This run uses the IHP SG13G2 PDK with a modified .lib file. The gates' delay, capacitance and power values were changed, so the results differ from those of the original IHP SG13G2. The other PDK files (.lef, .gds, wire RC) are unchanged.

--- src/rtl/add_tree_mult_bcd.sv ---
// add_tree_mult_bcd: unsigned W x W multiplier.
// The product is formed in a registered binary add tree (one level per clock)
// and then converted to packed BCD by a shift-add-3 (double-dabble) sequencer.
// One transaction is in flight at a time. Results hold until the next one completes.
module add_tree_mult_bcd #(
   parameter int W  = 8,
   parameter int LV = 3,
   parameter int D  = 5
) (
   input  logic             clk_10kHz,
   input  logic             clrn,
   input  logic [W-1:0]     a,
   input  logic [W-1:0]     b,
   input  logic             in_valid,
   output logic             in_ready,
   output logic [2*W-1:0]   p,
   output logic [4*D-1:0]   p_bcd,
   output logic             bcd_ovf,
   output logic             out_valid
);
   localparam int PW = 2 * W;
   localparam int CW = $clog2(PW + 1);

   // Elaboration-time parameter sanity: the tree shape depends on LV == log2(W)
   if (LV != $clog2(W) || W < 4 || W > 16 || (W & (W - 1)) != 0) begin : g_param_chk
      $error("add_tree_mult_bcd: W must be a power of two in 4..16 and LV == log2(W)");
   end

   typedef enum logic [1:0] {S_IDLE, S_TREE, S_CONV, S_DONE} state_t;

   state_t            r_state, w_next;
   logic [W-1:0]      r_a, r_b;
   logic [CW-1:0]     r_cnt;
   logic [PW-1:0]     r_prod, r_bin;
   logic [4*D-1:0]    r_bcd, w_adj;
   logic              r_ovf;
   logic [PW-1:0]     r_p;
   logic [4*D-1:0]    r_p_bcd;
   logic              r_bcd_ovf, r_out_valid;
   logic              w_in_ready, w_acc;
   logic [PW-1:0]     w_prod;

   assign w_acc = in_valid & w_in_ready;

   // State register
   always_ff @(posedge clk_10kHz or negedge clrn) begin
      if (!clrn) r_state <= S_IDLE;
      else       r_state <= w_next;
   end

   // Next state: TREE runs LV+2 edges (partials, LV levels, load), CONV runs 2W steps
   always_comb begin
      w_next = r_state;
      case (r_state)
         S_IDLE: if (w_acc) w_next = S_TREE;
         S_TREE: if (r_cnt == '0) w_next = S_CONV;
         S_CONV: if (r_cnt == CW'(1)) w_next = S_DONE;
         S_DONE: w_next = S_IDLE;
         default: w_next = S_IDLE;
      endcase
   end

   // Handshake output: operands are taken only when idle
   always_comb begin
      w_in_ready = (r_state == S_IDLE);
   end

   // Latch operands at accept; later changes on a/b are ignored
   always_ff @(posedge clk_10kHz or negedge clrn) begin
      if (!clrn) begin
         r_a <= '0;
         r_b <= '0;
      end else if (w_acc) begin
         r_a <= a;
         r_b <= b;
      end
   end

   // Add tree: level 0 holds W shifted partial products, level l holds W>>l sums
   for (genvar l = 0; l <= LV; l++) begin : g_lvl
      localparam int N = W >> l;
      logic [N-1:0][PW-1:0] r_s;
      if (l == 0) begin : g_pp
         // Partial products pp_i = (b[i] ? a : 0) << i
         always_ff @(posedge clk_10kHz or negedge clrn) begin
            if (!clrn) r_s <= '0;
            else if (r_state == S_TREE)
               for (int i = 0; i < N; i++)
                  r_s[i] <= r_b[i] ? (PW'(r_a) << i) : '0;
         end
      end else begin : g_add
         // Pairwise sums of the previous level; 2W bits never overflow
         always_ff @(posedge clk_10kHz or negedge clrn) begin
            if (!clrn) r_s <= '0;
            else if (r_state == S_TREE)
               for (int j = 0; j < N; j++)
                  r_s[j] <= g_lvl[l-1].r_s[2*j] + g_lvl[l-1].r_s[2*j+1];
         end
      end
   end

   assign w_prod = g_lvl[LV].r_s[0];

   // Double-dabble add-3 correction on every digit >= 5
   always_comb begin
      w_adj = r_bcd;
      for (int i = 0; i < D; i++)
         if (r_bcd[4*i +: 4] >= 4'd5) w_adj[4*i +: 4] = r_bcd[4*i +: 4] + 4'd3;
   end

   // Phase counter and converter: load the product on the last TREE edge, then shift 2W times
   always_ff @(posedge clk_10kHz or negedge clrn) begin
      if (!clrn) begin
         r_cnt  <= '0;
         r_prod <= '0;
         r_bin  <= '0;
         r_bcd  <= '0;
         r_ovf  <= 1'b0;
      end else begin
         case (r_state)
            S_IDLE: if (w_acc) r_cnt <= CW'(LV + 1);
            S_TREE: begin
               if (r_cnt == '0) begin
                  r_prod <= w_prod;
                  r_bin  <= w_prod;
                  r_bcd  <= '0;
                  r_ovf  <= 1'b0;
                  r_cnt  <= CW'(PW);
               end else begin
                  r_cnt <= r_cnt - CW'(1);
               end
            end
            S_CONV: begin
               // Bit leaving digit D-1 means the value no longer fits in D digits
               r_bcd <= {w_adj[4*D-2:0], r_bin[PW-1]};
               r_ovf <= r_ovf | w_adj[4*D-1];
               r_bin <= r_bin << 1;
               r_cnt <= r_cnt - CW'(1);
            end
            default: ;
         endcase
      end
   end

   // Result registers: updated only on the DONE edge, out_valid is a one-cycle pulse
   always_ff @(posedge clk_10kHz or negedge clrn) begin
      if (!clrn) begin
         r_p         <= '0;
         r_p_bcd     <= '0;
         r_bcd_ovf   <= 1'b0;
         r_out_valid <= 1'b0;
      end else begin
         r_out_valid <= (r_state == S_DONE);
         if (r_state == S_DONE) begin
            r_p       <= r_prod;
            r_p_bcd   <= r_bcd;
            r_bcd_ovf <= r_ovf;
         end
      end
   end

   assign in_ready  = w_in_ready;
   assign p         = r_p;
   assign p_bcd     = r_p_bcd;
   assign bcd_ovf   = r_bcd_ovf;
   assign out_valid = r_out_valid;

endmodule

--- config.mk ---
export PLATFORM = ihp-sg13g2
export DESIGN_NAME = add_tree_mult_bcd
export DESIGN_NICKNAME = d
export VERILOG_FILES = /design/src/rtl/add_tree_mult_bcd.sv
export SDC_FILE = /design/constraint.sdc
export NUM_CORES = 1
export LEC_CHECK = 0
export BUFFER_PORTS_ARGS = -buffer_cell sg13g2_buf_2
export CORE_UTILIZATION = 57
export CTS_CLUSTER_SIZE = 4
export DETAILED_ROUTE_END_ITERATION = 16
export GPL_TIMING_DRIVEN = 1
export LIB_FILES = /design/modified/sg13g2_stdcell_typ_1p20V_25C.lib
export PLACE_DENSITY = 0.76
export SETUP_SLACK_MARGIN = 0.5
export SLEW_MARGIN = 20
export SYNTH_ARGS = -nofsm -noshare
export SYNTH_HDL_FRONTEND = slang
export SYNTH_SLANG_ARGS = --single-unit
--- constraint.sdc ---
create_clock -name clk_10kHz -period 5.3 [get_ports clk_10kHz]
set_input_delay 1.06 -clock clk_10kHz [delete_from_list [all_inputs] [get_ports clk_10kHz]]
set_output_delay 1.06 -clock clk_10kHz [all_outputs]
set_load 0.03 [all_outputs]
--- ihp-sg13g2_excerpts/config.mk ---
# Excerpt of ihp-sg13g2/config.mk
# A value set with ?= is a default, which the design's own settings replace.
export DONT_USE_CELLS += \
sg13g2_lgcp_1 \
sg13g2_sighold \
sg13g2_slgcp_1 \
sg13g2_dfrbp_2
export CORE_MARGIN ?= 17.5
export PLACE_DENSITY ?= 0.65
export MIN_ROUTING_LAYER    ?= Metal2
export MAX_ROUTING_LAYER    ?= Metal5
--- ihp-sg13g2_excerpts/tech.lef ---
# Excerpt of ihp-sg13g2/lef/sg13g2_tech.lef
LAYER Metal1
  TYPE ROUTING ;
  DIRECTION HORIZONTAL ;
  PITCH 0.42 ;
  WIDTH 0.16 ;
END Metal1
LAYER Metal2
  TYPE ROUTING ;
  DIRECTION VERTICAL ;
  PITCH 0.48 ;
  WIDTH 0.20 ;
END Metal2
LAYER Metal3
  TYPE ROUTING ;
  DIRECTION HORIZONTAL ;
  PITCH 0.42 ;
  WIDTH 0.20 ;
END Metal3
LAYER Metal4
  TYPE ROUTING ;
  DIRECTION VERTICAL ;
  PITCH 0.48 ;
  WIDTH 0.20 ;
END Metal4
LAYER Metal5
  TYPE ROUTING ;
  DIRECTION HORIZONTAL ;
  PITCH 0.42 ;
  WIDTH 0.20 ;
END Metal5
# Excerpt of ihp-sg13g2/lef/sg13g2_stdcell.lef
SITE CoreSite
  CLASS CORE ;
  SIZE 0.48 BY 3.78 ;
END CoreSite
--- ihp-sg13g2_excerpts/setRC.tcl ---
# Excerpt of ihp-sg13g2/setRC.tcl
# kohm/um and pF/um, for estimates until the routed wires are extracted.
set_layer_rc -layer Metal2 -resistance 2.53519E-03 -capacitance 1.69121E-04
set_layer_rc -layer Metal3 -resistance 1.54329E-03 -capacitance 1.82832E-04
set_layer_rc -layer Metal4 -resistance 6.31424E-04 -capacitance 1.66454E-04
set_layer_rc -layer Metal5 -resistance 6.84051E-04 -capacitance 8.57431E-05
set_wire_rc -signal -resistance 2.07259E-03 -capacitance 1.73072E-04
set_wire_rc -clock -resistance 2.48603E-03 -capacitance 1.44812E-04
--- ihp-sg13g2_excerpts/modified/cells.lib ---
/* modified .lib (not the original values) */
/* Excerpt of the modified library that the flow read. It holds, for a selection of cell families,
   the type with the most total area after synthesis (run 1). It also covers part of the worst setup
   path after layout (run 1). Some of that path's arcs have their delay table, with only the index
   points near the path's slews and loads. Of an arc's conditions, only those that set its delay on
   the path are kept. The other tables are samples, cut to their first index points. Other cells,
   attributes and tables are omitted. */
/* /design/modified/sg13g2_stdcell_typ_1p20V_25C.lib (modified) */
library (sg13g2_stdcell_typ_1p20V_25C) {
  delay_model : table_lookup;
  capacitive_load_unit (1,pf);
  leakage_power_unit : "1pW";
  time_unit : "1ns";
  voltage_unit : "1V";
  nom_voltage : 1.2;
  power_lut_template (POWER_7x7ds1) {
    variable_1 : input_transition_time;
    variable_2 : total_output_net_capacitance;
  }
  lu_table_template (TIMING_DELAY_7x7ds1) {
    variable_1 : input_net_transition;
    variable_2 : total_output_net_capacitance;
  }
  power_lut_template (passive_POWER_7x1ds1) {
    variable_1 : input_transition_time;
  }
  cell (sg13g2_a21oi_1) {
    area : 9.072;
    cell_leakage_power : 58.3833;
    pin (Y) {
      direction : "output";
      function : "!((A1*A2)+B1)";
      timing () {
        related_pin : "A1";
        timing_sense : negative_unate;
        timing_type : combinational;
        cell_rise (TIMING_DELAY_7x7ds1) {
          index_1 ("0.0186, 0.0966");
          index_2 ("0.001, 0.0234, 0.039");
          values ( \
            "0.0835002, 0.318091, 0.47835", \
            "0.129313, 0.375868, 0.536882" \
          );
        }
      }
    }
    pin (A1) {
      direction : "input";
      capacitance : 0.00289336;
      rise_capacitance : 0.00286648;
      fall_capacitance : 0.00292024;
    }
    pin (A2) {
      direction : "input";
      capacitance : 0.00292751;
      rise_capacitance : 0.00297199;
      fall_capacitance : 0.00288303;
    }
    pin (B1) {
      direction : "input";
      capacitance : 0.00276316;
      rise_capacitance : 0.00283085;
      fall_capacitance : 0.00269548;
    }
  }
  cell (sg13g2_and2_1) {
    area : 9.072;
    cell_leakage_power : 59.1723;
    pin (X) {
      direction : "output";
      function : "(A*B)";
      timing () {
        related_pin : "A";
        timing_sense : positive_unate;
        timing_type : combinational;
        cell_rise (TIMING_DELAY_7x7ds1) {
          index_1 ("0.0186, 0.0966");
          index_2 ("0.001, 0.0234, 0.039");
          values ( \
            "0.0815459, 0.166151, 0.219906", \
            "0.121139, 0.206941, 0.260603" \
          );
        }
      }
    }
    pin (A) {
      direction : "input";
      capacitance : 0.00216118;
      rise_capacitance : 0.00216271;
      fall_capacitance : 0.00215963;
    }
    pin (B) {
      direction : "input";
      capacitance : 0.0021557;
      rise_capacitance : 0.00220107;
      fall_capacitance : 0.00211033;
    }
  }
  cell (sg13g2_buf_1) {
    area : 7.2576;
    cell_leakage_power : 55.1585;
    pin (X) {
      direction : "output";
      function : "A";
      timing () {
        related_pin : "A";
        timing_sense : positive_unate;
        timing_type : combinational;
        cell_rise (TIMING_DELAY_7x7ds1) {
          index_1 ("0.0966, 0.174, 0.3294");
          index_2 ("0.001, 0.0234, 0.039");
          values ( \
            "0.134418, 0.241749, 0.312457", \
            "0.168137, 0.276662, 0.347236", \
            "0.215311, 0.32838, 0.398821" \
          );
        }
      }
    }
    pin (A) {
      direction : "input";
      capacitance : 0.00228602;
      rise_capacitance : 0.00231566;
      fall_capacitance : 0.00225639;
    }
  }
  cell (sg13g2_dfrbpq_1) {
    area : 48.9888;
    cell_leakage_power : 209.312;
    pin (Q) {
      direction : "output";
      function : "IQ";
      timing () {
        related_pin : "CLK";
        timing_sense : non_unate;
        timing_type : rising_edge;
        cell_rise (TIMING_DELAY_7x7ds1) {
          index_1 ("0.0186, 0.0966");
          index_2 ("0.001, 0.0234");
          values ( \
            "0.157875, 0.223772", \
            "0.195822, 0.262299" \
          );
        }
      }
    }
    pin (CLK) {
      direction : "input";
      capacitance : 0.00252041;
      rise_capacitance : 0.00270211;
      fall_capacitance : 0.00230842;
      internal_power () {
        rise_power (passive_POWER_7x1ds1) {
          index_1 ("0.0186, 0.0966");
          values ( \
            "0.00718042, 0.00692933" \
          );
        }
      }
    }
    pin (D) {
      direction : "input";
      capacitance : 0.00129185;
      rise_capacitance : 0.00128267;
      fall_capacitance : 0.00130105;
    }
    pin (RESET_B) {
      direction : "input";
      capacitance : 0.00462886;
      rise_capacitance : 0.0046379;
      fall_capacitance : 0.00462133;
    }
    ff (IQ,IQN) {
      clear : "RESET_B'";
      clocked_on : "CLK";
      next_state : "D";
    }
  }
  cell (sg13g2_inv_1) {
    area : 5.4432;
    cell_leakage_power : 37.1719;
    pin (Y) {
      direction : "output";
      function : "!(A)";
      timing () {
        related_pin : "A";
        timing_sense : negative_unate;
        timing_type : combinational;
        cell_rise (TIMING_DELAY_7x7ds1) {
          index_1 ("0.0186, 0.0966, 0.174");
          index_2 ("0.001, 0.0234");
          values ( \
            "0.0355769, 0.146872", \
            "0.0689118, 0.220366", \
            "0.0855646, 0.278582" \
          );
        }
      }
    }
    pin (A) {
      direction : "input";
      capacitance : 0.00243733;
      rise_capacitance : 0.00248132;
      fall_capacitance : 0.00239335;
    }
  }
  cell (sg13g2_mux2_1) {
    area : 18.144;
    cell_leakage_power : 197.071;
    pin (X) {
      direction : "output";
      function : "(!S*A0)+(S*A1)";
      timing () {
        related_pin : "A0";
        timing_sense : positive_unate;
        timing_type : combinational;
        cell_rise (TIMING_DELAY_7x7ds1) {
          index_1 ("0.0186, 0.0966, 0.174");
          index_2 ("0.001, 0.0234");
          values ( \
            "0.0785401, 0.148746", \
            "0.113845, 0.184382", \
            "0.13787, 0.209294" \
          );
        }
      }
      internal_power () {
        related_pin : "S";
        rise_power (POWER_7x7ds1) {
          index_1 ("0.0186, 0.0966");
          index_2 ("0.001, 0.0234");
          values ( \
            "0.00825986, 0.00860621", \
            "0.00817674, 0.00850552" \
          );
        }
      }
    }
    pin (A0) {
      direction : "input";
      capacitance : 0.00269713;
      rise_capacitance : 0.00273832;
      fall_capacitance : 0.00265594;
    }
    pin (A1) {
      direction : "input";
      capacitance : 0.00279807;
      rise_capacitance : 0.00283909;
      fall_capacitance : 0.00275705;
    }
    pin (S) {
      direction : "input";
      capacitance : 0.0048988;
      rise_capacitance : 0.00494369;
      fall_capacitance : 0.00485391;
    }
  }
  cell (sg13g2_nand2_1) {
    area : 7.2576;
    cell_leakage_power : 38.9979;
    pin (Y) {
      direction : "output";
      function : "!(A*B)";
    }
    pin (A) {
      direction : "input";
      capacitance : 0.0023376;
      rise_capacitance : 0.00237139;
      fall_capacitance : 0.00230382;
    }
    pin (B) {
      direction : "input";
      capacitance : 0.00241228;
      rise_capacitance : 0.00250778;
      fall_capacitance : 0.00231676;
    }
  }
  cell (sg13g2_nand3_1) {
    area : 9.072;
    pin (Y) {
      direction : "output";
      function : "!(A*B*C)";
      timing () {
        related_pin : "C";
        timing_sense : negative_unate;
        timing_type : combinational;
        cell_fall (TIMING_DELAY_7x7ds1) {
          index_1 ("0.0966, 0.174, 0.3294");
          index_2 ("0.001, 0.0234, 0.039");
          values ( \
            "0.135115, 0.364734, 0.517021", \
            "0.162819, 0.407798, 0.562092", \
            "0.200896, 0.481549, 0.644732" \
          );
        }
      }
    }
    pin (A) {
      direction : "input";
      capacitance : 0.00233261;
      rise_capacitance : 0.00236175;
      fall_capacitance : 0.00230348;
    }
    pin (B) {
      direction : "input";
      capacitance : 0.00243769;
      rise_capacitance : 0.00252308;
      fall_capacitance : 0.0023523;
    }
    pin (C) {
      direction : "input";
      capacitance : 0.00241313;
      rise_capacitance : 0.0025112;
      fall_capacitance : 0.00231505;
    }
  }
  cell (sg13g2_nor2_1) {
    area : 7.2576;
    cell_leakage_power : 52.2418;
    pin (Y) {
      direction : "output";
      function : "!(A+B)";
    }
    pin (A) {
      direction : "input";
      capacitance : 0.00246295;
      rise_capacitance : 0.00243987;
      fall_capacitance : 0.00248604;
    }
    pin (B) {
      direction : "input";
      capacitance : 0.00236444;
      rise_capacitance : 0.00242414;
      fall_capacitance : 0.00230473;
    }
  }
  cell (sg13g2_nor2b_1) {
    area : 9.072;
    pin (Y) {
      direction : "output";
      function : "!(A+!B_N)";
      timing () {
        related_pin : "B_N";
        timing_sense : positive_unate;
        timing_type : combinational;
        cell_rise (TIMING_DELAY_7x7ds1) {
          index_1 ("0.0186, 0.0966, 0.174");
          index_2 ("0.001, 0.0234, 0.039, 0.0648");
          values ( \
            "0.0747662, 0.211327, 0.304714, 0.459016", \
            "0.109646, 0.246464, 0.340138, 0.494597", \
            "0.132069, 0.269075, 0.362715, 0.517286" \
          );
        }
      }
    }
    pin (A) {
      direction : "input";
      capacitance : 0.00236802;
      rise_capacitance : 0.00242788;
      fall_capacitance : 0.00230816;
    }
    pin (B_N) {
      direction : "input";
      capacitance : 0.0018354;
      rise_capacitance : 0.00185987;
      fall_capacitance : 0.00181095;
    }
  }
  cell (sg13g2_o21ai_1) {
    area : 9.072;
    cell_leakage_power : 112.71;
    pin (Y) {
      direction : "output";
      function : "!((A1+A2)*B1)";
      timing () {
        related_pin : "B1";
        timing_sense : negative_unate;
        timing_type : combinational;
        when : "(!A1 * A2)";
        cell_rise (TIMING_DELAY_7x7ds1) {
          index_1 ("0.0966, 0.174");
          index_2 ("0.001, 0.0234");
          values ( \
            "0.0534914, 0.157564", \
            "0.0668882, 0.196292" \
          );
        }
      }
      internal_power () {
        related_pin : "B1";
        rise_power (POWER_7x7ds1) {
          index_1 ("0.0186, 0.0966, 0.174");
          index_2 ("0.001, 0.0234, 0.039");
          values ( \
            "0.00127734, 0.0016647, 0.00165895", \
            "0.00116167, 0.00148667, 0.00151607", \
            "0.0012735, 0.00137757, 0.00148041" \
          );
        }
      }
    }
    pin (A1) {
      direction : "input";
      capacitance : 0.00286582;
      rise_capacitance : 0.00294455;
      fall_capacitance : 0.00278708;
    }
    pin (A2) {
      direction : "input";
      capacitance : 0.00283951;
      rise_capacitance : 0.00299841;
      fall_capacitance : 0.00268061;
    }
    pin (B1) {
      direction : "input";
      capacitance : 0.00272819;
      rise_capacitance : 0.00280468;
      fall_capacitance : 0.00265169;
    }
  }
  cell (sg13g2_or2_1) {
    area : 9.072;
    cell_leakage_power : 50.5538;
    pin (X) {
      direction : "output";
      function : "(A+B)";
      timing () {
        related_pin : "A";
        timing_sense : positive_unate;
        timing_type : combinational;
        cell_rise (TIMING_DELAY_7x7ds1) {
          index_1 ("0.0186, 0.0966");
          index_2 ("0.001, 0.0234, 0.039");
          values ( \
            "0.0963871, 0.209203, 0.283474", \
            "0.159937, 0.273648, 0.348009" \
          );
        }
      }
    }
    pin (A) {
      direction : "input";
      capacitance : 0.00234531;
      rise_capacitance : 0.00233634;
      fall_capacitance : 0.00235428;
    }
    pin (B) {
      direction : "input";
      capacitance : 0.00218226;
      rise_capacitance : 0.00223151;
      fall_capacitance : 0.00213301;
    }
  }
  cell (sg13g2_xnor2_1) {
    area : 14.5152;
    cell_leakage_power : 112.965;
    pin (Y) {
      direction : "output";
      function : "!(A^B)";
      timing () {
        related_pin : "A";
        timing_sense : non_unate;
        timing_type : combinational;
        cell_rise (TIMING_DELAY_7x7ds1) {
          index_1 ("0.0186, 0.0966, 0.174");
          index_2 ("0.001, 0.0234");
          values ( \
            "0.0908415, 0.311313", \
            "0.136836, 0.365034", \
            "0.165409, 0.411433" \
          );
        }
      }
    }
    pin (A) {
      direction : "input";
      capacitance : 0.00573423;
      rise_capacitance : 0.00576808;
      fall_capacitance : 0.00570037;
    }
    pin (B) {
      direction : "input";
      capacitance : 0.00519008;
      rise_capacitance : 0.0052118;
      fall_capacitance : 0.00516835;
    }
  }
}
Results with the modified .lib:
### Word-level counts from Yosys, hierarchy flattened

Index checks and enable logic that the tools add are counted.

* bits of input ports: 19
* register bits after elaboration: 354
* output and inout bits: 39

* eq/ne operators: 7
* $lt $le $gt $ge: 5
* add/subtract/negate cells: 13
* multiplexer cells: 26
* reduce and logical (&&, ||, !) cells: 8
* bitwise logic cells: 2

Operator list (number)
* 16-bit adder: 7
* 20-bit one-hot mux with 2 select lines: 1
* 16-bit one-hot mux with 2 select lines: 1
* 4-bit by 2-bit adder with 4-bit output, second input constant: 5
* 4-bit by 3-bit greater-or-equal comparator with 1-bit output, second input constant: 5
* 20-bit two-way mux: 1
* 4-bit two-way mux: 5
* 16-bit two-way mux: 1
* 15-bit two-way mux: 1
* 5-bit one-hot mux with 3 select lines: 1
* 14-bit two-way mux: 1
* 13-bit two-way mux: 1
* 12-bit two-way mux: 1
* 11-bit two-way mux: 1
* 10-bit two-way mux: 1
* 5-bit two-way mux: 2
* 9-bit two-way mux: 1
* 8-bit two-way mux: 1
* 2-bit one-hot mux with 4 select lines: 1
* 2-bit two-way mux: 3
* 2-bit AND reduction: 3
* 5-bit by 1-bit == test with 1-bit output, second input constant: 1
* 5-bit zero test: 1
* 5-bit by 1-bit subtractor with 5-bit output, second input constant: 1
* other kinds (12): 14

### Longest topological paths before layout

Gate-level depths: netlist (run 1).

* word-level depth: 4
* gate-level depth with buffers: 10
* mapped depth without buffers: 7

### Least setup slack after synthesis (run 1)

No wires, ideal clock.

* path kind: input-to-reg
* start point: input in_valid
* end point: register r_b[4]
* data arrival time: 2.175 ns
* library setup time: 0.124 ns
* buffers on the path: 3
* stages: 5
* required time: 5.176 ns
* slack: 3.001 ns
* cell sequence: buf_1 > nand2_1 > buf_1 > buf_1 > mux2_1

* cells in the longest elaborated chain, start to end: 1

RTL lines
* start: declaration: line 14 `input logic in_valid,`
* 1-bit bitwise AND: line 43 `assign w_acc = in_valid & w_in_ready;`
* end signal: assignment: line 72 `r_b <= '0;`
* end signal: assignment: line 75 `r_b <= b;`
* end: declaration: line 32 `logic [W-1:0] r_a, r_b;`

Every way passes these cells.
A chain may end at the register's enable or synchronous reset.

### Worst setup path in the final report (run 1)

* start point: register r_state[0]
* end point: register g_lvl[0].r_s[39] in the netlist's numbering

* cells in the longest elaborated chain, start to end: 1

RTL lines
* start: declaration: line 31 `state_t r_state, w_next;`
* start signal: assignment: line 48 `else r_state <= w_next;`
* 2-bit by 1-bit == test with 1-bit output: line 87 `else if (r_state == S_TREE)`
* end signal: indexed assignment: line 89 `r_s[i] <= r_b[i] ? (PW'(r_a) << i) : '0;`
* end: declaration: line 82 `logic [N-1:0][PW-1:0] r_s;`

Every way passes these cells.

### Cells and area after synthesis (run 1), for the excerpt's cell types

Instances and area
* dfrbpq_1: number 259, area 12688.1 µm²
* o21ai_1: number 208, area 1887.0 µm²
* mux2_1: number 81, area 1469.7 µm²
* xnor2_1: number 81, area 1175.7 µm²
* nand2_1: number 125, area 907.2 µm²
* nand3_1: number 95, area 861.8 µm²
* buf_1: number 98, area 711.2 µm²
* inv_1: number 103, area 560.6 µm²
* nor2_1: number 60, area 435.5 µm²
* a21oi_1: number 40, area 362.9 µm²
* or2_1: number 13, area 117.9 µm²
* and2_1: number 10, area 90.7 µm²
* nor2b_1: number 7, area 63.5 µm²
* other types (17): number 201, area 2326.8 µm²
* all cells: number 1381, area 23658.7 µm²

### Worst setup path after layout (run 1), arc by arc

Loads are pin plus wire capacitance. Wire resistance can move a delay away from a plain table lookup.

* path kind: reg-to-reg
* launch clock arrival: 0.6990 ns

Arcs
* dfrbpq_1: pins CLK->Q, edges rise->rise, input wire delay 0.0000 ns, input transition 0.0341 ns, load capacitance 0.0205 pF, cell delay 0.2227 ns, output arrival 0.9217 ns
* nor2b_1: pins B_N->Y, edges rise->rise, input wire delay 0.0000 ns, input transition 0.0912 ns, load capacitance 0.0338 pF, cell delay 0.3060 ns, output arrival 1.2277 ns
* buf_1: pins A->X, edges rise->rise, input wire delay 0.0002 ns, input transition 0.2996 ns, load capacitance 0.0336 pF, cell delay 0.3638 ns, output arrival 1.5917 ns
* buf_1: pins A->X, edges rise->rise, input wire delay 0.0011 ns, input transition 0.2326 ns, load capacitance 0.0248 pF, cell delay 0.3022 ns, output arrival 1.8949 ns
* buf_1: pins A->X, edges rise->rise, input wire delay 0.0003 ns, input transition 0.1753 ns, load capacitance 0.0228 pF, cell delay 0.2742 ns, output arrival 2.1694 ns
* buf_1: pins A->X, edges rise->rise, input wire delay 0.0002 ns, input transition 0.1632 ns, load capacitance 0.0186 pF, cell delay 0.2483 ns, output arrival 2.4178 ns
* buf_1: pins A->X, edges rise->rise, input wire delay 0.0001 ns, input transition 0.1375 ns, load capacitance 0.0262 pF, cell delay 0.2727 ns, output arrival 2.6906 ns
* buf_1: pins A->X, edges rise->rise, input wire delay 0.0003 ns, input transition 0.1835 ns, load capacitance 0.0350 pF, cell delay 0.3322 ns, output arrival 3.0231 ns
* nand3_1: pins C->Y, edges rise->fall, input wire delay 0.0004 ns, input transition 0.2408 ns, load capacitance 0.0066 pF, cell delay 0.2442 ns, output arrival 3.2677 ns
* o21ai_1: pins B1->Y, edges fall->rise, input wire delay 0.0001 ns, input transition 0.1724 ns, load capacitance 0.0025 pF, cell delay 0.0751 ns, output arrival 3.3428 ns

* data arrival time: 3.3429 ns
* required time: 5.8660 ns
* slack: 2.5231 ns

Results with the modified .lib:
==> results of run 1 <==
## sequential cells by signal, summed over array words and instances (netlist names)
| name | cells |
|---|---|
| bcd_ovf | 1 |
| g_lvl.r_s | 145 |
| out_valid | 1 |
| p | 16 |
| p_bcd | 20 |
| r_a | 8 |
| r_b | 8 |
| r_bcd | 20 |
| r_bin | 16 |
| r_cnt | 5 |
| r_ovf | 1 |
| r_prod | 16 |
| r_state | 2 |
## Yosys cell counts
library cell	number	area, um^2
nor3_2	2	32.7
nand2b_1	12	109
and2_1	10	90.7
inv_4	1	10.9
buf_2	16	145
nor4_1	5	54.4
a21o_1	21	267
nor2b_1	7	63.5
or3_1	6	76.2
a22oi_1	28	304
nor2_1	60	435
a21oi_1	40	363
a21oi_2	3	43.5
inv_1	103	561
nand3b_1	6	76.2
o21ai_1	208	1890
dfrbpq_1	259	12700
a221oi_1	16	232
nor3_1	36	327
mux2_1	81	1470
nand2_1	125	907
xor2_1	25	363
buf_1	98	711
nand4_1	15	163
xnor2_1	81	1180
buf_4	1	14.5
or2_1	13	118
mux2_2	1	20.0
nand3_1	95	862
and3_1	7	88.9
## cells by family after synthesis
group           after synthesis  synth area share, %
buf+inv                     219                 6.10
flops                       259                 53.6
compound gates              316                 13.1
simple gates                399                 14.4
mux                          82                 6.30
xor+xnor                    106                 6.50
## power groups by stage
stage / combinational (W) / sequential (W) / clock, W
CTS: 0.00182 / 0.00274 / 0.00248
detailed placement: 0.00177 / 0.00274 / 0
floorplan: 0.00141 / 0.00261 / 0
finish: 0.00182 / 0.00273 / 0.00247
global placement: 0.00172 / 0.00272 / 0
global route: 0.00207 / 0.00280 / 0.00258
## layout make-up
type                    count  area (um^2)
clock buffers              98         4390
fillers                  1671        12000
inverters                 104          572
multi-input cells         903         9530
flip-flops and latches    259        12700
repair buffers            191         1500
## path summary, 6_finish.rpt
kind,start,to,depth (start not counted)
max in group asynchronous,clrn,p[12],5
worst max-delay path,r_state[0],g_lvl[0].r_s[39],9
worst min-delay path,g_lvl[2].r_s[27],g_lvl[2].r_s[27],2
worst max register to register,r_state[0],g_lvl[0].r_s[39],9
min in group asynchronous,clrn,g_lvl[0].r_s[21],1
worst min register to register,g_lvl[2].r_s[27],g_lvl[2].r_s[27],2
## metal layers
layer	GRT usage (%)	vias up	share of wire, %
Metal5	0	-	0
Metal4	0.137	0	3.2
Metal3	13.6	233	42
Metal2	23.5	4455	55
Metal1	-	5236	-
## through the flow
stage / std cells / util (%) / worst slack (ns) / power (W)
5_1_grt: 1555 / 70.5 / 2.23 / 0.00745
6_report: 1555 / 70.5 / 2.52 / 0.00702
3_5_place_dp: 1457 / 59.7 / 2.34 / 0.00452
3_3_place_gp: 1457 / 59.7 / 2.36 / 0.00444
4_1_cts: 1555 / 70.5 / 2.57 / 0.00705
2_1_floorplan: 1381 / - / 3.00 / 0.00402
## worst max-delay path, delay by kind of cell (launching register included)
family          cells  cell delay (ns)
simple gates        2             0.55
flops               1             0.22
compound gates      1             0.08
buf+inv             6             1.78
## placed cells by master (no fill, tap or decap)
cell type | netlist | routed
nor3_1 | 36 | 36
buf_2 | 16 | 61
buf_16 | 0 | 96
nand4_1 | 15 | 15
xnor2_1 | 81 | 81
xor2_1 | 25 | 25
buf_8 | 0 | 1
or2_1 | 13 | 13
nand3b_1 | 6 | 6
nor3_2 | 2 | 2
dfrbpq_1 | 259 | 259
and2_1 | 10 | 10
and3_1 | 7 | 7
nor2_1 | 60 | 60
a221oi_1 | 16 | 16
nor4_1 | 5 | 5
inv_1 | 103 | 103
mux2_2 | 1 | 1
a21oi_1 | 40 | 40
a21oi_2 | 3 | 3
buf_1 | 98 | 131
or3_1 | 6 | 6
a22oi_1 | 28 | 28
nor2b_1 | 7 | 7
nand2b_1 | 12 | 12
nand3_1 | 95 | 95
mux2_1 | 81 | 81
a21o_1 | 21 | 21
nand2_1 | 125 | 125
inv_4 | 1 | 1
o21ai_1 | 208 | 208
==> results.md, run 1 <==
- Crit path arrival time: 3.34 ns
- Post-Syn Area: roughly 24,000 um^2
- Clock power share: a little over a third
- Cells after synthesis: around 1,400
- Status: complete, but fails checks
- Slowest cell on the critical path: buf_1
- Antenna Nets Post-Route: 0
- Min cycle time layout: 2.78 ns
- Comb power frac: 26.0%
- CP Cell Sequence: nor2b_1, buf_1, buf_1, buf_1, buf_1, buf_1, buf_1, nand3_1, o21ai_1
- Wl on Metal2: 21,400 um
- Worst Tran Pin Value: slightly below 0.5 ns
- Number of post-CTS setup repair buffers: 0
- Nets: roughly 1,600
- Peak Freq: 360 MHz
- Drt via density: approximately 6.4
- CP Class: register to register
- Register share of total power: between 30% and 40%
- Switching Power: 0.00229 W
- Pin count of the biggest net entering global routing: 17
- Hold Path Class: register to register
- Worst VDD drop: 3170 uV
- Hold slack: between 0.3 and 0.4 ns
- WL Metal4: between 1000 and 1500 um
- Total negative slack: 0 ns
- Inserted Clock Buffers: approximately 80
- Core Area: 40,700 um^2
- Unrepaired setup endpoints after global routing: no
- TritonCTS clock tree: built
- Post-route DRC violation count: 0
- Most used cell, CP: buf_1
- Critical Path Source Type: register
- Clk_skew: between 0.01 and 0.015 ns
- Failing checks: max-fanout violations
- Leak pwr: 583 nW
- Clock latency on the worst-skew pair: between 0.7 and 0.8 ns
- Final Setup Violations: 0
- GRT Total Usage: a little under a tenth
- Fin area: between 20,000 and 30,000 um^2
- Wire length per cell: 25.0 um
- Initial antenna violation count: 0
- Synth unique cells: 30
- Crit. End Element: register
- Drt total wl: roughly 39,000 um
- First-pass DRT Iterations: 4
- Via Count: 9,924
- Antenna cells: 0
- Area of placed instances: 24,300 um^2
- Drt first-iter violations: ~560
- Die X: 239 um
- Syn nets: 1,400
- Die Area: around 57,000 um^2
- Site Rows: between 50 and 60
- Register bit total from synthesis: between 200 and 300
- # resized after CTS: 0
- First-pass GRT wire length: around 63,000 um
- GP Congestion: just over 0.5
- Number of global-route vias before repair: just under 10,000
- CTS root buf: buf_8
- Slowest stage delay, CP: roughly 0.36 ns
- Switching Share: between 30% and 40%
- Pwr dens: about 240 nW/um^2
- Area growth from synthesis to layout: 21.2%
- CP required: between 5 and 6 ns
- Die Ht: 239 um
- H-tree levels: 4
- Max-cap viol count: 0
- Routed wire length on Metal3: 16,200 um
- Sink Count: between 200 and 300
- Largest fanout on the critical path: 8
- Relative slew slack: around 80%
- Congestion Overflow GR: 0
- Pint: around 0.0047 W
- Cts hold-fix bufs: 0
- HPWL Detailed: 26,500 um
- Ratio of cells with drive above 1 in the final layout: between 10% and 20%
- Starting Density: about three fifths
- Clk pin slew, worst setup/hold paths: about 0.03 ns
- CTS max path bufs: 3
- I/O pin count: 58
- Tap cells: 0
- Post-synthesis sequential area ratio: between 50% and 60%
- Final period util: a little over half
- R2R Setup Slk: between 2 and 3 ns
- Port-buffer cells: 57
- Fin. Hold Viols: 0
- Syn Area/Cell: 17.1 um^2
- Pins over their fanout limit: 1
- Max-slew violation count: 0
- Synthesis Warnings: 1
No activity file was read; power rests on OpenSTA's default activity.
==> inputs of run 2 (changes only) <==
==> constraint.sdc (replaced) <==
create_clock -name clk_10kHz -period 2.8 [get_ports clk_10kHz]
set_input_delay 0.56 -clock clk_10kHz [delete_from_list [all_inputs] [get_ports clk_10kHz]]
set_output_delay 0.56 -clock clk_10kHz [all_outputs]
set_load 0.03 [all_outputs]
Results with the modified .lib:
==> run 2 against run 1 <==
Compared with the run above: the run still ends with max-fanout violations unresolved; wire length up 3.5%; highest routed layer unchanged; utilization up 0.58 points; fmax up 24%; cell area up 0.82%; sequential power up 90%; largest cell class unchanged; non-clock buffer count up 24; power up 91%.
==> results.md, run 2 (synthesized netlist as in run 1, its figures left out) <==
- Total negative slack: 0 ns (unchanged)
- Comb power frac: 26.4% (was 26.0%)
- GRT Total Usage: 9.32% (was 9.05%)
- Relative slew slack: 76.9% (was 80.4%)
- Leak pwr: 576 nW (was 583 nW)
- Via Count: 10,200 (was 9,924)
- I/O pin count: 58 (unchanged)
- Port-buffer cells: 57 (unchanged)
- Clock latency on the worst-skew pair: 0.71 ns (about the same)
- Post-route DRC violation count: 0 (unchanged)
- CTS max path bufs: 3 (unchanged)
- Critical path startpoint: g_lvl[2].r_s[4] (was r_state[0])
- H-tree levels: 4 (unchanged)
- Ratio of cells with drive above 1 in the final layout: 10.9% (was 10.6%)
- Hold slack: 0.0825 ns (was 0.309 ns)
- Worst Tran Pin Value: 0.579 ns (was 0.492 ns)
- Peak Freq: 448 MHz (was 360 MHz)
- Cts hold-fix bufs: 0 (unchanged)
- Pins over their fanout limit: 1 (unchanged)
- CP Class: register to register (unchanged)
- HPWL Detailed: 26,900 um (was 26,500 um)
- Clk pin slew, worst setup/hold paths: 0.03 ns (about the same)
- Crit path arrival time: 2.80 ns (was 3.34 ns)
- Drt via density: 6.47 (was 6.38)
- Sink Count: 259 (unchanged)
- Congestion Overflow GR: 0 (unchanged)
- TritonCTS clock tree: built (unchanged)
- Final Setup Violations: 0 (unchanged)
- Unrepaired setup endpoints after global routing: no (unchanged)
- Worst Hold Launch: a[2] (was g_lvl[2].r_s[27])
- Max-cap viol count: 0 (unchanged)
- Number of global-route vias before repair: 10,000 (was 9,896)
- Most frequent cells in the layout: dfrbpq_1, o21ai_1, buf_1 (unchanged)
- Pin count of the biggest net entering global routing: 17 (unchanged)
- Wire length per cell: 25.5 um (was 25.0 um)
- Inserted Clock Buffers: 82 (unchanged)
- Min cycle time layout: 2.23 ns (was 2.78 ns)
- Tap cells: 0 (unchanged)
- Nets: 1,584 (was 1,560)
- DP Worst Slack: 0.635 ns (was 2.34 ns)
- Register share of total power: 38.6% (was 38.9%)
- GP Congestion: 0.498 (was 0.506)
- Worst VDD drop: 5040 uV (was 3170 uV)
- Clock power share: 34.9% (was 35.1%)
- Slowest cell on the critical path: o21ai_1 (was buf_1)
- CTS root buf: buf_8 (unchanged)
- Failing checks: max-fanout violations (unchanged)
- Fin. Hold Viols: 0 (unchanged)
- Worst r2r src: g_lvl[2].r_s[4] (was r_state[0])
- Worst setup margin: 0.567 ns (was 2.52 ns)
- Status: complete, but fails checks (unchanged)
- Pwr dens: 463 nW/um^2 (was 245 nW/um^2)
- First-pass GRT wire length: 64,800 um (was 63,400 um)
- Clk_skew: 0.0157 ns (was 0.0103 ns)
- Commonest non-fill, non-tap cell in the layout: dfrbpq_1 (unchanged)
- Largest register by flop count: g_lvl.r_s (unchanged)
- Pint: 0.00900 W (was 0.00473 W)
- Die Ht: 239 um (unchanged)
- Initial antenna violation count: 0 (unchanged)
- Drt first-iter violations: 717 (was 556)
- Antenna Nets Post-Route: 0 (unchanged)
- Area growth from synthesis to layout: 22.2% (was 21.2%)
- Final period util: 79.8% (was 52.4%)
- Starting Density: 58.2% (unchanged)
- Die Area: 57,000 um^2 (unchanged)
- Switching Share: 32.8% (was 32.6%)
- Switching Power: 0.00439 W (was 0.00229 W)
- Crit. End Element: register (unchanged)
- CP required: 3.36 ns (was 5.87 ns)
- Antenna cells: 0 (unchanged)
- Site Rows: 53 (unchanged)
- Core Area: 40,700 um^2 (unchanged)
- First-pass DRT Iterations: 5 (was 4)
- Drt total wl: 40,200 um (was 38,800 um)
- Hold Path Class: input pin to register (was register to register)
- Max-slew violation count: 0 (unchanged)
- Die X: 239 um (unchanged)
- Largest fanout on the critical path: 6 (was 8)
- CP Cell Sequence: a21o_1, a221oi_1, o21ai_1, buf_1, a21oi_1, nor4_1, nand4_1, nand3b_1 (was nor2b_1, buf_1, buf_1, buf_1, buf_1, buf_1, buf_1, nand3_1, o21ai_1)
- Max FFs per register: 145 (unchanged)
- Slowest stage delay, CP: 0.31 ns (was 0.36 ns)
- Critical Path Source Type: register (unchanged)
-- run 2: cell count changes in the layout (fill, tap and decap cells not counted), sizes merged --
cell / previous run / this run
buf: 289 / 313
-- run 2: power by group through the flow --
stage          sequential (W)  clock, W  combinational [W]
2_1_floorplan         0.00494         0            0.00266
3_3_place_gp          0.00515         0            0.00330
3_5_place_dp          0.00519         0            0.00341
4_1_cts               0.00518   0.00471            0.00350
5_1_grt               0.00531   0.00489            0.00400
6_report              0.00518   0.00468            0.00354
-- run 2: layout make-up --
type                       instances  area [um^2]
timing repair buffer             215         1730
inverter                         104          572
fill                            1655        11800
sequential                       259        12700
clock buffer                      98         4390
multi-input combinational        903         9530
-- run 2: routing by layer --
metal | vias up | global-route usage, % | routed length, um
Metal5 | - | 0 | 0
Metal2 | 4666 | 24.7 | 21900
Metal3 | 265 | 13.7 | 16700
Metal4 | 0 | 0.0764 | 1580
Metal1 | 5288 | - | -
-- run 2: final timing paths --
kind,slack (ns),to,cells after the start
min reg2reg,0.31,g_lvl[1].r_s[0],1
min,0.08,r_a[2],2
max reg2reg,0.57,g_lvl[3].r_s[13],8
max,0.57,g_lvl[3].r_s[13],8
max in group asynchronous,1.42,r_b[5],4
min in group asynchronous,0.45,r_prod[3],2
-- run 2: critical path: cells and delay by family (launching register included) --
| family | cells | cell delay [ns] |
|---|---|---|
| buf+inv | 1 | 0.22 |
| simple gates | 3 | 0.66 |
| compound gates | 4 | 1.00 |
| flops | 1 | 0.23 |
-- run 2: through the flow --
stage / total power [W] / util (%) / area (um^2) / std cells
after floorplan: 0.00760 / - / 23700 / 1381
after global placement: 0.00844 / 60.1 / 24400 / 1470
after detailed placement: 0.00860 / 60.1 / 24400 / 1470
after CTS: 0.0134 / 70.9 / 28800 / 1568
after global routing: 0.0142 / 71.1 / 28900 / 1579
final: 0.0134 / 71.1 / 28900 / 1579
-- run 2: repair_timing --
action / in CTS / in global routing
setup buffers: 0 / 11
endpoints found under the setup margin: 0 / 12
resized for setup: 0 / 1
==> inputs of run 3 (changes only) <==
--- a/config.mk
+++ b/config.mk
@@ -5,13 +5,14 @@
 export SDC_FILE = /design/constraint.sdc
 export NUM_CORES = 1
 export LEC_CHECK = 0
+export ABC_AREA = 1
 export BUFFER_PORTS_ARGS = -buffer_cell sg13g2_buf_2
-export CORE_UTILIZATION = 57
+export CORE_UTILIZATION = 55
 export CTS_CLUSTER_SIZE = 4
 export DETAILED_ROUTE_END_ITERATION = 16
 export GPL_TIMING_DRIVEN = 1
 export LIB_FILES = /design/modified/sg13g2_stdcell_typ_1p20V_25C.lib
-export PLACE_DENSITY = 0.76
+export PLACE_DENSITY = 0.77
 export SETUP_SLACK_MARGIN = 0.5
 export SLEW_MARGIN = 20
 export SYNTH_ARGS = -nofsm -noshare
==> constraint.sdc (replaced) <==
create_clock -name clk_10kHz -period 2.04 [get_ports clk_10kHz]
set_input_delay 0.408 -clock clk_10kHz [delete_from_list [all_inputs] [get_ports clk_10kHz]]
set_output_delay 0.408 -clock clk_10kHz [all_outputs]
set_load 0.03 [all_outputs]
Results with the modified .lib:
==> run 3 against run 2 <==
Compared with the run above: the flow still finishes with violations (max-fanout violations); clock skew rose by 0.0040 ns; setup slack got worse by 0.34 ns; synthesized cell count decreased by 3.6%; count of clock-buffer cells in the layout unchanged; die area decreased by 1.7%; cell area is 8.1% higher; register-to-register slack got worse by 0.34 ns; final cell count increased by 11%; critical endpoint is now g_lvl[3].r_s[6]; largest power group unchanged.
==> results.md, run 3 <==
- Status: complete, but fails checks (unchanged)
- Failing checks: max-fanout violations (unchanged)
- Clock latency on the worst-skew pair: 0.72 ns (was 0.71 ns)
- Starting Density: 55.6% (was 58.2%)
- Main synth FF type: dfrbpq_1 (unchanged)
- Top-area cell type share of the netlist area: 56.7% (was 53.6%)
- Post-Syn Area: 22,400 um^2 (was 23,700 um^2)
- Peak Freq: 551 MHz (was 448 MHz)
- Port-buffer cells: 57 (unchanged)
- Syn nets: 1,350 (was 1,400)
- Max-slew violation count: 0 (unchanged)
- Critical Path Source Type: register (unchanged)
- Final core area utilization: 77.5% (was 71.1%)
- Via Count: 11,400 (was 10,200)
- Worst VDD drop: 14,200 uV (was 5040 uV)
- CTS root buf: buf_8 (unchanged)
- Post-route DRC violation count: 0 (unchanged)
- Commonest non-fill, non-tap cell in the layout: buf_1 (was dfrbpq_1)
- WL Metal4: 4530 um (was 1580 um)
- Clk pin slew, worst setup/hold paths: 0.04 ns (was 0.03 ns)
- Fin area: 31,200 um^2 (was 28,900 um^2)
- Synth unique cells: 32 (was 30)
- Cell taking the most area after synthesis: dfrbpq_1 (unchanged)
- Pwr dens: 697 nW/um^2 (was 463 nW/um^2)
- Leak pwr: 523 nW (was 576 nW)
- DP Worst Slack: 0.239 ns (was 0.635 ns)
- Tap cells: 0 (unchanged)
- GRT Total Usage: 11.4% (was 9.32%)
- HPWL Detailed: 26,600 um (was 26,900 um)
- Top-count cell post-synth: dfrbpq_1 (unchanged)
- Max-cap viol count: 0 (unchanged)
- Fin. Hold Viols: 0 (unchanged)
- Worst Tran Pin Value: 0.382 ns (was 0.579 ns)
- Die Area: 56,000 um^2 (was 57,000 um^2)
- Total negative slack: 0 ns (unchanged)
- Max FFs per register: 145 (unchanged)
- Crit. End Element: register (unchanged)
- GRT Metal3 Usage: 14.9% (was 13.7%)
- First-pass GRT wire length: 74,400 um (was 64,800 um)
- Wl on Metal2: 29,600 um (was 21,900 um)
- GRT Metal4 Usage: 1.02% (was 0.0764%)
- Sink Count: 259 (unchanged)
- Site Rows: 53 (unchanged)
- Metal2 Use GR: 31.3% (was 24.7%)
- R2R Setup Slk: 0.23 ns (was 0.57 ns)
- Core Area: 40,300 um^2 (was 40,700 um^2)
- Pin count of the biggest net entering global routing: 17 (unchanged)
- GP Congestion: 0.492 (was 0.498)
- Final period util: 88.9% (was 79.8%)
- Synth cell count leaders: dfrbpq_1, nor2_1, inv_1, o21ai_1, nand2_1 (was dfrbpq_1, o21ai_1, nand2_1, inv_1, buf_1)
- Area growth from synthesis to layout: 39.5% (was 22.2%)
- Unrepaired setup endpoints after global routing: yes (was no)
- First-pass DRT Iterations: 5 (unchanged)
- Synthesis Warnings: 1 (unchanged)
- Largest register by flop count: g_lvl.r_s (unchanged)
- Register bit total from synthesis: 259 (unchanged)
- CTS max path bufs: 3 (unchanged)
- R2r worst-path depth: 11 (was 8)
- I/O pin count: 58 (unchanged)
- Worst setup margin: 0.226 ns (was 0.567 ns)
- Area of placed instances: 23,700 um^2 (was 24,400 um^2)
- Min cycle time layout: 1.81 ns (was 2.23 ns)
- GRT Max-Usage Layer: Metal2 (unchanged)
- Final Setup Violations: 0 (unchanged)
- Tot Pwr: 0.0218 W (was 0.0134 W)
- Post-synthesis sequential area ratio: 56.7% (was 53.6%)
- Pins over their fanout limit: 1 (unchanged)
- Most frequent cells in the layout: buf_1, dfrbpq_1, inv_1 (was dfrbpq_1, o21ai_1, buf_1)
- R2R Path End: g_lvl[3].r_s[6] (was g_lvl[3].r_s[13])
- Worst r2r src: g_lvl[2].r_s[4] (unchanged)
- Die Ht: 237 um (was 239 um)
- Routed wire length on Metal3: 19,400 um (was 16,700 um)
- Nets: 1,757 (was 1,584)
- H-tree levels: 4 (unchanged)
- Inserted Clock Buffers: 82 (unchanged)
- Hold Path Class: input pin to async pin (was input pin to register)
- Antenna Nets Post-Route: 0 (unchanged)
- Synth top area cells: dfrbpq_1, nor2_1, o21ai_1 (was dfrbpq_1, o21ai_1, mux2_1)
- Congestion Overflow GR: 0 (unchanged)
- Relative slew slack: 84.8% (was 76.9%)
- Drt via density: 6.49 (was 6.47)
- Cells after synthesis: 1,331 (was 1,381)
- Largest fanout on the critical path: 2 (was 6)
- Antenna cells: 0 (unchanged)
- CP Class: register to register (unchanged)
- Wire length per cell: 30.6 um (was 25.5 um)
- Clk_skew: 0.0197 ns (was 0.0157 ns)
- Drt total wl: 53,600 um (was 40,200 um)
- TritonCTS clock tree: built (unchanged)
- Number of global-route vias before repair: 10,500 (was 10,000)
- Drt first-iter violations: 897 (was 717)
- Crit path arrival time: 2.38 ns (was 2.80 ns)
- Ratio of cells with drive above 1 in the final layout: 27.1% (was 10.9%)
- Syn Area/Cell: 16.8 um^2 (was 17.1 um^2)
- CP required: 2.60 ns (was 3.36 ns)
- Initial antenna violation count: 0 (unchanged)
- Die X: 237 um (was 239 um)
## run 3: changes by cell type in the layout (fill, tap and decap cells not counted), moves of 61 or more
cell,previous run,this run
nor2_1,60,158
buf_8,4,68
o21ai_1,208,131
dfrbpq_1,259,198
dfrbpq_2,0,61
buf_1,148,217
## run 3: routing by layer
| metal | vias up | share of wire, % |
|---|---|---|
| Metal4 | 6 | 8.5 |
| Metal1 | 5378 | - |
| Metal2 | 5341 | 55 |
| Metal3 | 637 | 36 |
| Metal5 | - | 0.032 |
## run 3: kinds of logic (layout without fill, tap and decap cells)
kind of cell    count (synthesis)  after routing  share of synthesized area, %
buf+inv                       235            656                          6.83
mux                            31             31                          2.52
simple gates                  491            491                          18.6
xor+xnor                       61             61                          3.96
flops                         259            259                          56.7
compound gates                254            254                          11.4
## run 3: repair_timing
| item | in CTS | in global routing |
|---|---|---|
| hold buffers | 16 | 0 |
| setup buffers | 99 | 61 |
| resized for setup | 153 | 179 |
| pin swaps | 31 | 46 |
| hold endpoints to repair | 16 | 0 |
| endpoints found under the setup margin | 220 | 238 |
## run 3: critical path, cell delays in order (launching register included)
cell and delay, ns:
dfrbpq_2 0.20, nand2_2 0.09, o21ai_1 0.20, buf_1 0.21, buf_1 0.13, buf_1 0.13
buf_1 0.15, buf_1 0.13, buf_1 0.12, buf_1 0.13, o21ai_1 0.09, o21ai_1 0.08
## run 3: cell type report
type                    instances  area (um^2)
flip-flops and latches        259        12800
repair buffers                378         4490
clock buffers                  98         4390
multi-input cells             837         8530
inverters                     180         1030
fillers                      1327         9060
## run 3: power breakdown
part | total (W) | internal (W) | switching, W
combinational | 0.00758 | 0.00320 | 0.00439
clock | 0.00661 | 0.00424 | 0.00237
sequential | 0.00759 | 0.00653 | 0.00106
total | 0.0218 | 0.0140 | 0.00782
## run 3: metrics by stage
stage,std cells,hold WS (ns)
2_1_floorplan,1331,0.283
3_3_place_gp,1478,0.300
3_5_place_dp,1478,0.308
4_1_cts,1691,0.0628
5_1_grt,1752,0.0136
6_report,1752,0.0639
## run 3: how the worst max path moves through the flow
stage	slack (ns)	cells after the start	endpoint	from
6_report	0.23	11	g_lvl[3].r_s[6]	g_lvl[2].r_s[4]
4_1_cts	0.37	2	in_ready	r_state[1]
3_3_place_gp	0.32	8	g_lvl[0].r_s[105]	r_state[0]
5_1_grt	0.12	11	g_lvl[1].r_s[20]	g_lvl[0].r_s[52]
2_1_floorplan	0.54	11	r_bin[10]	r_state[0]
3_5_place_dp	0.24	8	g_lvl[0].r_s[121]	r_state[0]
